$ cat src/rtl/clk_div_pkg.sv
// Shared types and helpers for the programmable clock-divider controller.
package clk_div_pkg;

  typedef enum logic [1:0] {
    IDLE = 2'd0,
    RUN  = 2'd1,
    STOP = 2'd2
  } state_t;

  localparam int PCNT_W = 8;

  // A half-period of zero cannot produce a clock, so it is rejected at the port.
  function automatic logic is_valid_half(input logic [31:0] half);
    return half != 32'd0;
  endfunction

endpackage

$ cat src/rtl/clk_div_core.sv
// Half-period counter and toggle flop. The first count cycle after run rises
// is an arming cycle, so the first low half is measured from a clean cnt=0.
module clk_div_core #(
  parameter int CNT_W = 16
) (
  input  logic             clk,
  input  logic             rst,
  input  logic             run,
  input  logic [CNT_W-1:0] half,
  output logic             clk_out,
  output logic             rise,
  output logic             fall,
  output logic             boundary
);

  logic [CNT_W-1:0] cnt;
  logic             armed;
  logic             at_end;
  logic             rise_now;

  // End of a half-period; boundary is the high->low toggle that closes a period.
  assign at_end   = run && armed && (cnt == half - CNT_W'(1));
  assign boundary = at_end && clk_out;
  assign rise_now = at_end && !clk_out;

  // Counter, toggle and registered edge pulses; everything clears when not running.
  always_ff @(posedge clk) begin
    if (rst || !run) begin
      cnt     <= '0;
      clk_out <= 1'b0;
      armed   <= 1'b0;
      rise    <= 1'b0;
      fall    <= 1'b0;
    end else begin
      armed <= 1'b1;
      rise  <= rise_now;
      fall  <= boundary;
      if (!armed) begin
        cnt <= '0;
      end else if (at_end) begin
        cnt     <= '0;
        clk_out <= ~clk_out;
      end else begin
        cnt <= cnt + CNT_W'(1);
      end
    end
  end

endmodule

$ cat src/rtl/clk_div_ctrl.sv
// Clock-divider controller: run/stop sequencing, config handshake with a
// single pending slot, and a completed-period counter around clk_div_core.
// Handshake: a config transfers on any edge where cfg_valid && cfg_ready;
// cfg_ready is low exactly while a nonzero value waits in the pending slot.
module clk_div_ctrl
  import clk_div_pkg::*;
#(
  parameter int CNT_W    = 16,
  parameter int DEF_HALF = 5
) (
  input  logic              clk,
  input  logic              rst,
  input  logic              en,
  input  logic              cfg_valid,
  input  logic [CNT_W-1:0]  cfg_half,
  output logic              cfg_ready,
  output logic              cfg_err,
  output logic              clk_out,
  output logic              rise_pulse,
  output logic              fall_pulse,
  output logic              busy,
  output logic [CNT_W-1:0]  cur_half,
  output logic [PCNT_W-1:0] period_cnt,
  output logic [1:0]        fsm_state
);

  state_t           state;
  state_t           state_nx;
  logic             pend_v;
  logic [CNT_W-1:0] pend;
  logic             boundary;
  logic             accept;
  logic             run;

  assign cfg_ready = !pend_v;
  assign accept    = cfg_valid && cfg_ready;
  assign run       = (state != IDLE);
  assign busy      = run;
  assign fsm_state = state;

  clk_div_core #(.CNT_W(CNT_W)) u_core (
    .clk      (clk),
    .rst      (rst),
    .run      (run),
    .half     (cur_half),
    .clk_out  (clk_out),
    .rise     (rise_pulse),
    .fall     (fall_pulse),
    .boundary (boundary)
  );

  // State register.
  always_ff @(posedge clk) begin
    if (rst) state <= IDLE;
    else     state <= state_nx;
  end

  // Next state: STOP only retires at a period boundary; a returning en wins.
  always_comb begin
    state_nx = state;
    case (state)
      IDLE:    if (en) state_nx = RUN;
      RUN:     if (!en) state_nx = STOP;
      STOP: begin
        if (en)            state_nx = RUN;
        else if (boundary) state_nx = IDLE;
      end
      default: state_nx = IDLE;
    endcase
  end

  // Config slot: load on accept, apply immediately when idle, else at a boundary.
  always_ff @(posedge clk) begin
    if (rst) begin
      pend_v   <= 1'b0;
      pend     <= '0;
      cur_half <= CNT_W'(DEF_HALF);
      cfg_err  <= 1'b0;
    end else begin
      cfg_err <= accept && !is_valid_half(32'(cfg_half));
      if (pend_v && (state == IDLE || boundary)) begin
        cur_half <= pend;
        pend_v   <= 1'b0;
      end
      if (accept && is_valid_half(32'(cfg_half))) begin
        pend   <= cfg_half;
        pend_v <= 1'b1;
      end
    end
  end

  // Completed-period counter, advanced on every falling toggle.
  always_ff @(posedge clk) begin
    if (rst)           period_cnt <= '0;
    else if (boundary) period_cnt <= period_cnt + PCNT_W'(1);
  end

endmodule

$ cat config.mk
export PLATFORM = ihp-sg13g2
export DESIGN_NAME = clk_div_ctrl
export DESIGN_NICKNAME = d
export VERILOG_FILES = /design/src/rtl/clk_div_pkg.sv /design/src/rtl/clk_div_core.sv /design/src/rtl/clk_div_ctrl.sv
export SDC_FILE = /design/constraint.sdc
export NUM_CORES = 1
export LEC_CHECK = 0
export ABC_AREA = 1
export ABC_CLOCK_PERIOD_IN_PS = 2800
export BUFFER_PORTS_ARGS = -buffer_cell sg13g2_buf_2
export CAP_MARGIN = 20
export CORE_MARGIN = 24
export CORE_UTILIZATION = 55
export CTS_CLUSTER_DIAMETER = 120
export CTS_CLUSTER_SIZE = 4
export DETAILED_ROUTE_END_ITERATION = 6
export PLACE_DENSITY_LB_ADDON = 0.2
export SETUP_SLACK_MARGIN = 0.02
export SLEW_MARGIN = 30
export SYNTH_ARGS = -nofsm -noshare
export SYNTH_HDL_FRONTEND = slang
export SYNTH_SLANG_ARGS = --single-unit
$ cat constraint.sdc
create_clock -name clk -period 2.8 [get_ports clk]
set_input_delay 0.14 -clock clk [delete_from_list [all_inputs] [get_ports clk]]
set_output_delay 0.14 -clock clk [all_outputs]
set_load 0.05 [all_outputs]
==> results of run 1 <==
cell type report:
type	instances	area [um^2]
fillers	533	3240
tie cells	64	464
repair buffers	74	657
clock buffers	17	392
flip-flops and latches	64	3140
inverters	54	294
multi-input cells	277	2450
worst max-delay path: stages, from the launching register on:
cell      delay, ns
dfrbpq_1       0.23
nor2_2         0.09
nand4_1        0.18
nor3_2         0.17
nand3_1        0.19
nor3_2         0.12
nand3_1        0.22
nor2_2         0.14
nand2b_2       0.07
nand2_2        0.04
nor2_1         0.04
a21oi_2        0.08
nand3_1        0.20
nand2_2        0.07
buf_1          0.15
buf_1          0.19
nand3_1        0.10
nand2_1        0.06
nor2b_1        0.04
metal layers:
metal	up-vias	track usage	wire, um
Metal1	1572	-	-
Metal2	1121	0.159	5440
Metal3	33	0.0960	4330
Metal4	0	0	233
Metal5	-	0	0
power breakdown:
part,switching [mW],internal (mW)
registers,0.0160,1.28
logic,0.114,0.0660
clock network,0.238,0.429
synthesized netlist by cell type, types with 5 or more instances:
cell type,number,area (um^2)
xnor2_1,13,189
o21ai_1,23,209
inv_1,54,294
nand3_1,34,308
a21oi_1,27,245
nand2b_1,5,45.4
nand2_1,80,581
nor3_1,19,172
dfrbpq_1,64,3140
nor2_1,35,254
nor2b_1,18,163
buf_1,12,87.1
sequential cells by signal (all words and copies together) (netlist names):
name / flops
cur_half: 16
pend: 16
u_core.cnt: 16
period_cnt: 8
fsm_state: 2
cfg_err: 1
pend_v: 1
u_core.armed: 1
u_core.clk_out: 1
u_core.fall: 1
u_core.rise: 1
worst paths after layout:
path / start / end / slack [ns] / cells past startpoint
max: cur_half[1] / cur_half[6] / 0.32 / 18
min: cfg_half[3] / pend[3] / 0.03 / 3
max reg2reg: cur_half[1] / cur_half[6] / 0.32 / 18
min reg2reg: pend[2] / pend[2] / 0.29 / 2
cell usage in the layout, fill, tap and decap left out, types with 16 or more instances in the layout:
master     n
nand2_1   80
dfrbpq_1  64
tiehi     64
inv_1     54
buf_2     51
nor2_1    35
nand3_1   34
a21oi_1   27
o21ai_1   23
buf_1     20
nor3_1    19
nor2b_1   18
buf_8     16
logic make-up (layout without fill, tap and decap cells):
kind of cell / Yosys count / in the layout / share of synthesized area
buf+inv: 70 / 145 / 0.0711
other cells: 1 / 64 / 0.00121
xor+xnor: 16 / 16 / 0.0386
compound gates: 51 / 51 / 0.0778
flops: 64 / 64 / 0.521
simple gates: 210 / 210 / 0.291
metrics by stage:
step                      cells  worst slack (ns)  area [um^2]  hold slack [ns]  utilization
after floorplan             475             0.567         6480            0.193            -
after global placement      530             0.466         6950            0.283        0.654
after detailed placement    530             0.341         6950            0.283        0.654
after CTS                   550             0.322         7390           0.0155        0.695
after global routing        550            0.0359         7390          0.00314        0.695
final                       550             0.317         7390           0.0292        0.695
==> reports/metrics.yaml, run 1 <==
status: "finished, violations left"
violations: "fanout limit"
drt_drc_violations_left: 0
grt_max_degree: 17
hpwlAfterDp_mm: 8.10
viasPerCell: 4.96
clock_sink_count: 64
post-cts-setup-buffers: 0
drive_gt1_frac: 0.142
ys_warn_count: 1
htree_levels: 4
fin_setup_tns_ns: 0
synth_area_um2: 6020
grt_pass1_vias: 2814
cts_buffers: 17
fmax_ghz: 0.403
overflow: 0
postCtsResizedCells: 0
postCtsHoldBufs: 3
maxCapViolCount: 0
power.density_nw_per_um2: 290
routed_wl_mm: 10.0
synthToLayoutAreaGrowth_pct: 22.8
vias: 2726
max-vdd-ir-drop_mv: 3.71
final_max_slew_viol_count: 0
taps: 0
pin_count: 52
dr.pass1.iters: 4
clk_pin_slew_ns: 0.03
synth_cell_type_count: 27
timing.final.hold_violations: 0
rsz0062_at_grt: "no"
critPathKind: "reg -> reg"
power_mw: 2.14
gp_congestion: 0.514
wl_per_cell_um: 18.2
cp.arrival_ns: 2.69
cts_tree: "done"
finalClockSkew_ns: 0.00402
worstMarginPinSlew_ns: 0.248
synthCells: 412
track_usage: 0.0619
leakagePower_nw: 239
clk-insertion-delay-late_ns: 0.32
fin_nets: 572
dieWidth_um: 153
core_region_area_um2: 10600
fin_crit_ns: 2.48
cts_root_buf: "buf_4"
slew_headroom: 0.901
drt_iter0_markers: 143
rows: 27
synth-main-ff-cell: "dfrbpq_1"
floorplan.initialDensity: 0.566
final.period_utilization: 0.887
crit_fanout: 8
dieArea_um2: 23300
endpoint_kind: "flip-flop"
io_buffers: 51
ant_nets: 0
drv_fanout: 1
seq_area_frac_synth: 0.521
cts_buffer_depth: 2
setup_violations: 0
ys_seq_elements: 64
grt_pass1_wl_mm: 16.7
antenna_cells: 0
startpoint_type: "flip-flop"
synth_area_per_cell_um2: 14.6
cp.required_ns: 3.01
antenna_found_initial: 0
die_h_um: 153
hold_path.class: "in -> reg"
Note: power is estimated with default switching activity, not from simulation.
==> inputs of run 2 (changes only) <==
Settings changed: CTS_BUF_LIST set to sg13g2_buf_2.
==> reports/metrics.yaml, run 2 (synthesized netlist as in run 1, its figures left out) <==
htree_levels: 4
setup_violations: 0
core_region_area_um2: 10600
routed_wl_mm: 10.3
power.density_nw_per_um2: 244
drt_drc_violations_left: 0
hold_end: "pend[6]"
power_mw: 1.79
drive_gt1_frac: 0.139
wl_metal2_mm: 5.67
largestRegisters: "cur_half x16, pend x16, u_core.cnt x16"
viasPerCell: 5.05
worstMarginPinSlew_ns: 0.248
drv_fanout: 1
wl_per_cell_um: 18.4
violations: "fanout limit"
slew_headroom: 0.901
final.period_utilization: 0.886
finalClockSkew_ns: 0.0123
rr_endpoint: "cur_half[9]"
max-vdd-ir-drop_mv: 1.63
timing.final.hold_violations: 0
vias: 2836
track_usage: 0.0631
fmax_ghz: 0.403
clk_pin_slew_ns: 0.05
post-cts-setup-buffers: 0
rsz0062_at_grt: "no"
dr.pass1.iters: 4
leakagePower_nw: 236
cts_tree: "done"
pin_count: 52
clock_sink_count: 64
final_max_slew_viol_count: 0
maxCapViolCount: 0
antenna_found_initial: 0
taps: 0
cts_buffers: 17
dpl-instance-area_um2: 6950
cts_buffer_depth: 2
nFillCells: 547
rows: 27
gp_congestion: 0.514
final_common_cell: "nand2_1"
clk-insertion-delay-late_ns: 0.33
wl_metal3_mm: 4.38
fin_nets: 584
hold_path.class: "in -> reg"
synthToLayoutAreaGrowth_pct: 22.1
fin_setup_tns_ns: 0
hpwlAfterDp_mm: 8.10
crit_fanout: 8
rrSetupSlack_ns: 0.32
startpoint_type: "flip-flop"
critPathKind: "reg -> reg"
drt_iter0_markers: 178
whs_path_depth: 3
overflow: 0
floorplan.initialDensity: 0.566
dieWidth_um: 153
cp.required_ns: 3.02
utilization: 0.691
grt_pass1_vias: 2839
holdWs_ns: 0.0306
antenna_cells: 0
timing.rr.start: "cur_half[1]"
hp-start: "cfg_half[6]"
cp.arrival_ns: 2.70
wl_metal4_um: 263
cts_root_buf: "buf_2"
endpoint_kind: "flip-flop"
design_area_um2: 7350
regArea_um2: 3140
status: "finished, violations left"
grt_max_degree: 17
fin_crit_ns: 2.48
final_cell_mix: "nand2_1 (80), buf_2 (68), dfrbpq_1 (64), tiehi (64), inv_1 (54)"
ant_nets: 0
multi_input_area_um2: 2450
reg2reg_depth: 17
io_buffers: 51
dieArea_um2: 23300
grt_pass1_wl_mm: 16.8
die_h_um: 153
run 2: changes by cell type in the layout (fill, tap and decap cells not counted):
cell / change
buf_2: +17
buf_8: -16
buf_4: -1
dlygate4sd3_1: +12
run 2: through the flow:
step                      setup slack [ns]  std cells
final                                0.320        562
after global routing                0.0310        562
after CTS                            0.324        550
after detailed placement             0.341        530
after global placement               0.466        530
after floorplan                      0.567        475
run 2: power breakdown:
group | total, mW | internal [mW] | switching [mW]
clock network | 0.314 | 0.118 | 0.197
registers | 1.29 | 1.27 | 0.0159
logic | 0.190 | 0.0738 | 0.116
total | 1.79 | 1.46 | 0.329
run 2: cell type report:
| class | count | share of cell area |
|---|---|---|
| clock buffer | 17 | 0.0210 |
| sequential | 64 | 0.427 |
| inverter | 54 | 0.0400 |
| tie | 64 | 0.0632 |
| timing repair buffer | 86 | 0.116 |
| multi-input combinational | 277 | 0.333 |
run 2: repair_timing:
action                    in CTS  in global routing
hold buffers                   3                 12
resized for setup              0                  0
hold endpoints to repair       6                 11
run 2: worst max-delay path, cell delays in order, from the launching register on:
cell,delay (ns)
dfrbpq_1,0.24
nor2_2,0.09
nand4_1,0.18
nor3_2,0.18
nand3_1,0.19
nor3_2,0.12
nand3_1,0.22
xnor2_1,0.14
nand2_1,0.08
nand2_1,0.05
nor2b_2,0.12
nand3_1,0.18
nand2_2,0.07
buf_1,0.15
buf_1,0.19
nand3_1,0.10
nand2_1,0.05
nor2b_1,0.03
run 2: routing by layer:
metal	track usage	share of wire	vias to the layer above
Metal5	0	0	-
Metal4	0	0.025	0
Metal3	0.0961	0.42	49
Metal2	0.164	0.55	1194
Metal1	-	-	1593
run 2: worst max-delay path by stage:
| stage | startpoint | endpoint | slack, ns | cells after the start |
|---|---|---|---|---|
| floorplan | cur_half[1] | cur_half[7] | 0.57 | 18 |
| global placement | cur_half[1] | cur_half[1] | 0.47 | 18 |
| detailed placement | cur_half[1] | cur_half[9] | 0.34 | 17 |
| CTS | cur_half[1] | cur_half[9] | 0.32 | 17 |
| global route | cur_half[1] | cur_half[3] | 0.03 | 18 |
| finish | cur_half[1] | cur_half[9] | 0.32 | 17 |
==> inputs of run 3 (changes only) <==
Settings changed: ABC_AREA 1 to not set, ABC_CLOCK_PERIOD_IN_PS 2800 to 2400.
Clock period 2.8 ns to 2.4 ns, I/O delays scaled along.
==> reports/metrics.yaml, run 3 <==
status: "finished, violations left"
violations: "fanout limit"
dieArea_um2: 24800
grt_max_degree: 17
drive_gt1_frac: 0.169
final_common_cell: "buf_2"
routed_wl_mm: 11.7
cp.arrival_ns: 2.31
drt_iter0_markers: 152
endpoint_kind: "flip-flop"
wl_per_cell_um: 23.1
drt_drc_violations_left: 0
ys_warn_count: 1
maxCapViolCount: 0
core_region_area_um2: 11500
synth_cell_type_count: 35
dp.cells: 486
fmax_ghz: 0.475
fin_crit_ns: 2.11
dpl-instance-area_um2: 7450
clk_pin_slew_ns: 0.05
clk-insertion-delay-late_ns: 0.32
crit_fanout: 8
rrSetupSlack_ns: 0.29
synth.most_common_cell: "dfrbpq_1"
synth_area_um2: 6580
gp_congestion: 0.516
synthCells: 369
power.density_nw_per_um2: 261
grt_pass1_vias: 2865
cts_buffer_depth: 2
antenna_cells: 0
ant_nets: 0
viasPerCell: 5.55
post-cts-setup-buffers: 0
cts_tree: "done"
ys_seq_elements: 64
cts_buffers: 17
dieWidth_um: 157
cts_root_buf: "buf_2"
floorplan.initialDensity: 0.571
synth_largest_area_cell: "dfrbpq_1"
overflow: 0
rsz0062_at_grt: "no"
pre_cts_slack_ns: 0.330
taps: 0
hold_path.class: "in -> reg"
final.period_utilization: 0.878
fin_setup_tns_ns: 0
synth_area_per_cell_um2: 17.8
synthToLayoutAreaGrowth_pct: 16.7
clock_sink_count: 64
htree_levels: 4
slew_headroom: 0.800
critPathKind: "reg -> reg"
fin_nets: 530
power_mw: 2.00
fin_ws_ns: 0.293
startpoint_type: "flip-flop"
die_h_um: 157
hpwlAfterDp_mm: 9.44
cp.required_ns: 2.61
seq_area_frac_synth: 0.476
holdWs_ns: 0.0625
vias: 2819
rows: 28
worstMarginPinSlew_ns: 0.501
yosys-top-cells-area: "dfrbpq_1 (48%), mux2_1 (12%), nor2b_1 (7.6%)"
utilization: 0.666
setup_violations: 0
leakagePower_nw: 268
synth-main-ff-cell: "dfrbpq_1"
postCtsHoldBufs: 2
largestRegisters: "cur_half x16, pend x16, u_core.cnt x16"
final_max_slew_viol_count: 0
wl_metal4_um: 453
yosysTopAreaCellShare: 0.476
wl_metal3_mm: 4.84
track_usage: 0.0669
timing.final.hold_violations: 0
design_area_um2: 7680
yosys-top-cells-count: "dfrbpq_1 (64), nor2b_1 (55), mux2_1 (43)"
max-vdd-ir-drop_mv: 2.06
io_buffers: 51
grt_pass1_wl_mm: 18.2
antenna_found_initial: 0
pin_count: 52
stdcell_count: 508
wl_metal2_mm: 6.43
drv_fanout: 1
finalClockSkew_ns: 0.00690
final_cell_mix: "buf_2 (69), dfrbpq_1 (64), tiehi (64)"
dr.pass1.iters: 4
postCtsResizedCells: 0
[run 3: cell count changes after synthesis, sizes merged, moves of 17 or more]
cell / delta
a21oi: -17
o21ai: -20
mux2: +43
nor2b: +36
nand2: -69
inv: -44
[run 3: path summary, 6_finish.rpt]
| check | startpoint | to | depth (start not counted) |
|---|---|---|---|
| setup / recovery | cur_half[1] | period_cnt[5] | 8 |
| hold / removal | cfg_half[6] | pend[6] | 3 |
| hold reg to reg | pend_v | cfg_err | 1 |
| setup reg to reg | cur_half[1] | period_cnt[5] | 8 |
[run 3: final cells by class]
type / count / area, um^2
clock buffers: 17 / 154
fillers: 612 / 3850
flip-flops and latches: 64 / 3140
multi-input cells: 277 / 3180
inverters: 10 / 54.4
repair buffers: 76 / 691
tie cells: 64 / 464
[run 3: cell families (layout without fill, tap and decap cells)]
kind of cell	count (synthesis)	count (layout)	synth area share
AND/OR/NAND/NOR	184	184	0.268
buffers and inverters	27	103	0.0389
XOR/XNOR	25	25	0.0551
flip-flops	64	64	0.476
multiplexers	43	43	0.119
other	1	64	0.00110
AO/OA/AOI/OAI	25	25	0.0422
[run 3: worst max-delay path, stage by stage (launching register included)]
cell      delay [ns]
dfrbpq_1        0.22
or4_1           0.30
or4_1           0.32
xnor2_1         0.15
a21oi_2         0.09
a221oi_1        0.45
buf_1           0.20
nand3_1         0.10
mux2_1          0.16
[run 3: metal layers]
metal	share of wire	global-route usage
Metal4	0.039	0.00355
Metal5	0	0
Metal3	0.41	0.102
Metal2	0.55	0.170
[run 3: power by group]
part | internal [mW] | switching, mW
registers | 1.46 | 0.0137
clock network | 0.137 | 0.224
logic | 0.0777 | 0.0848
total | 1.68 | 0.322
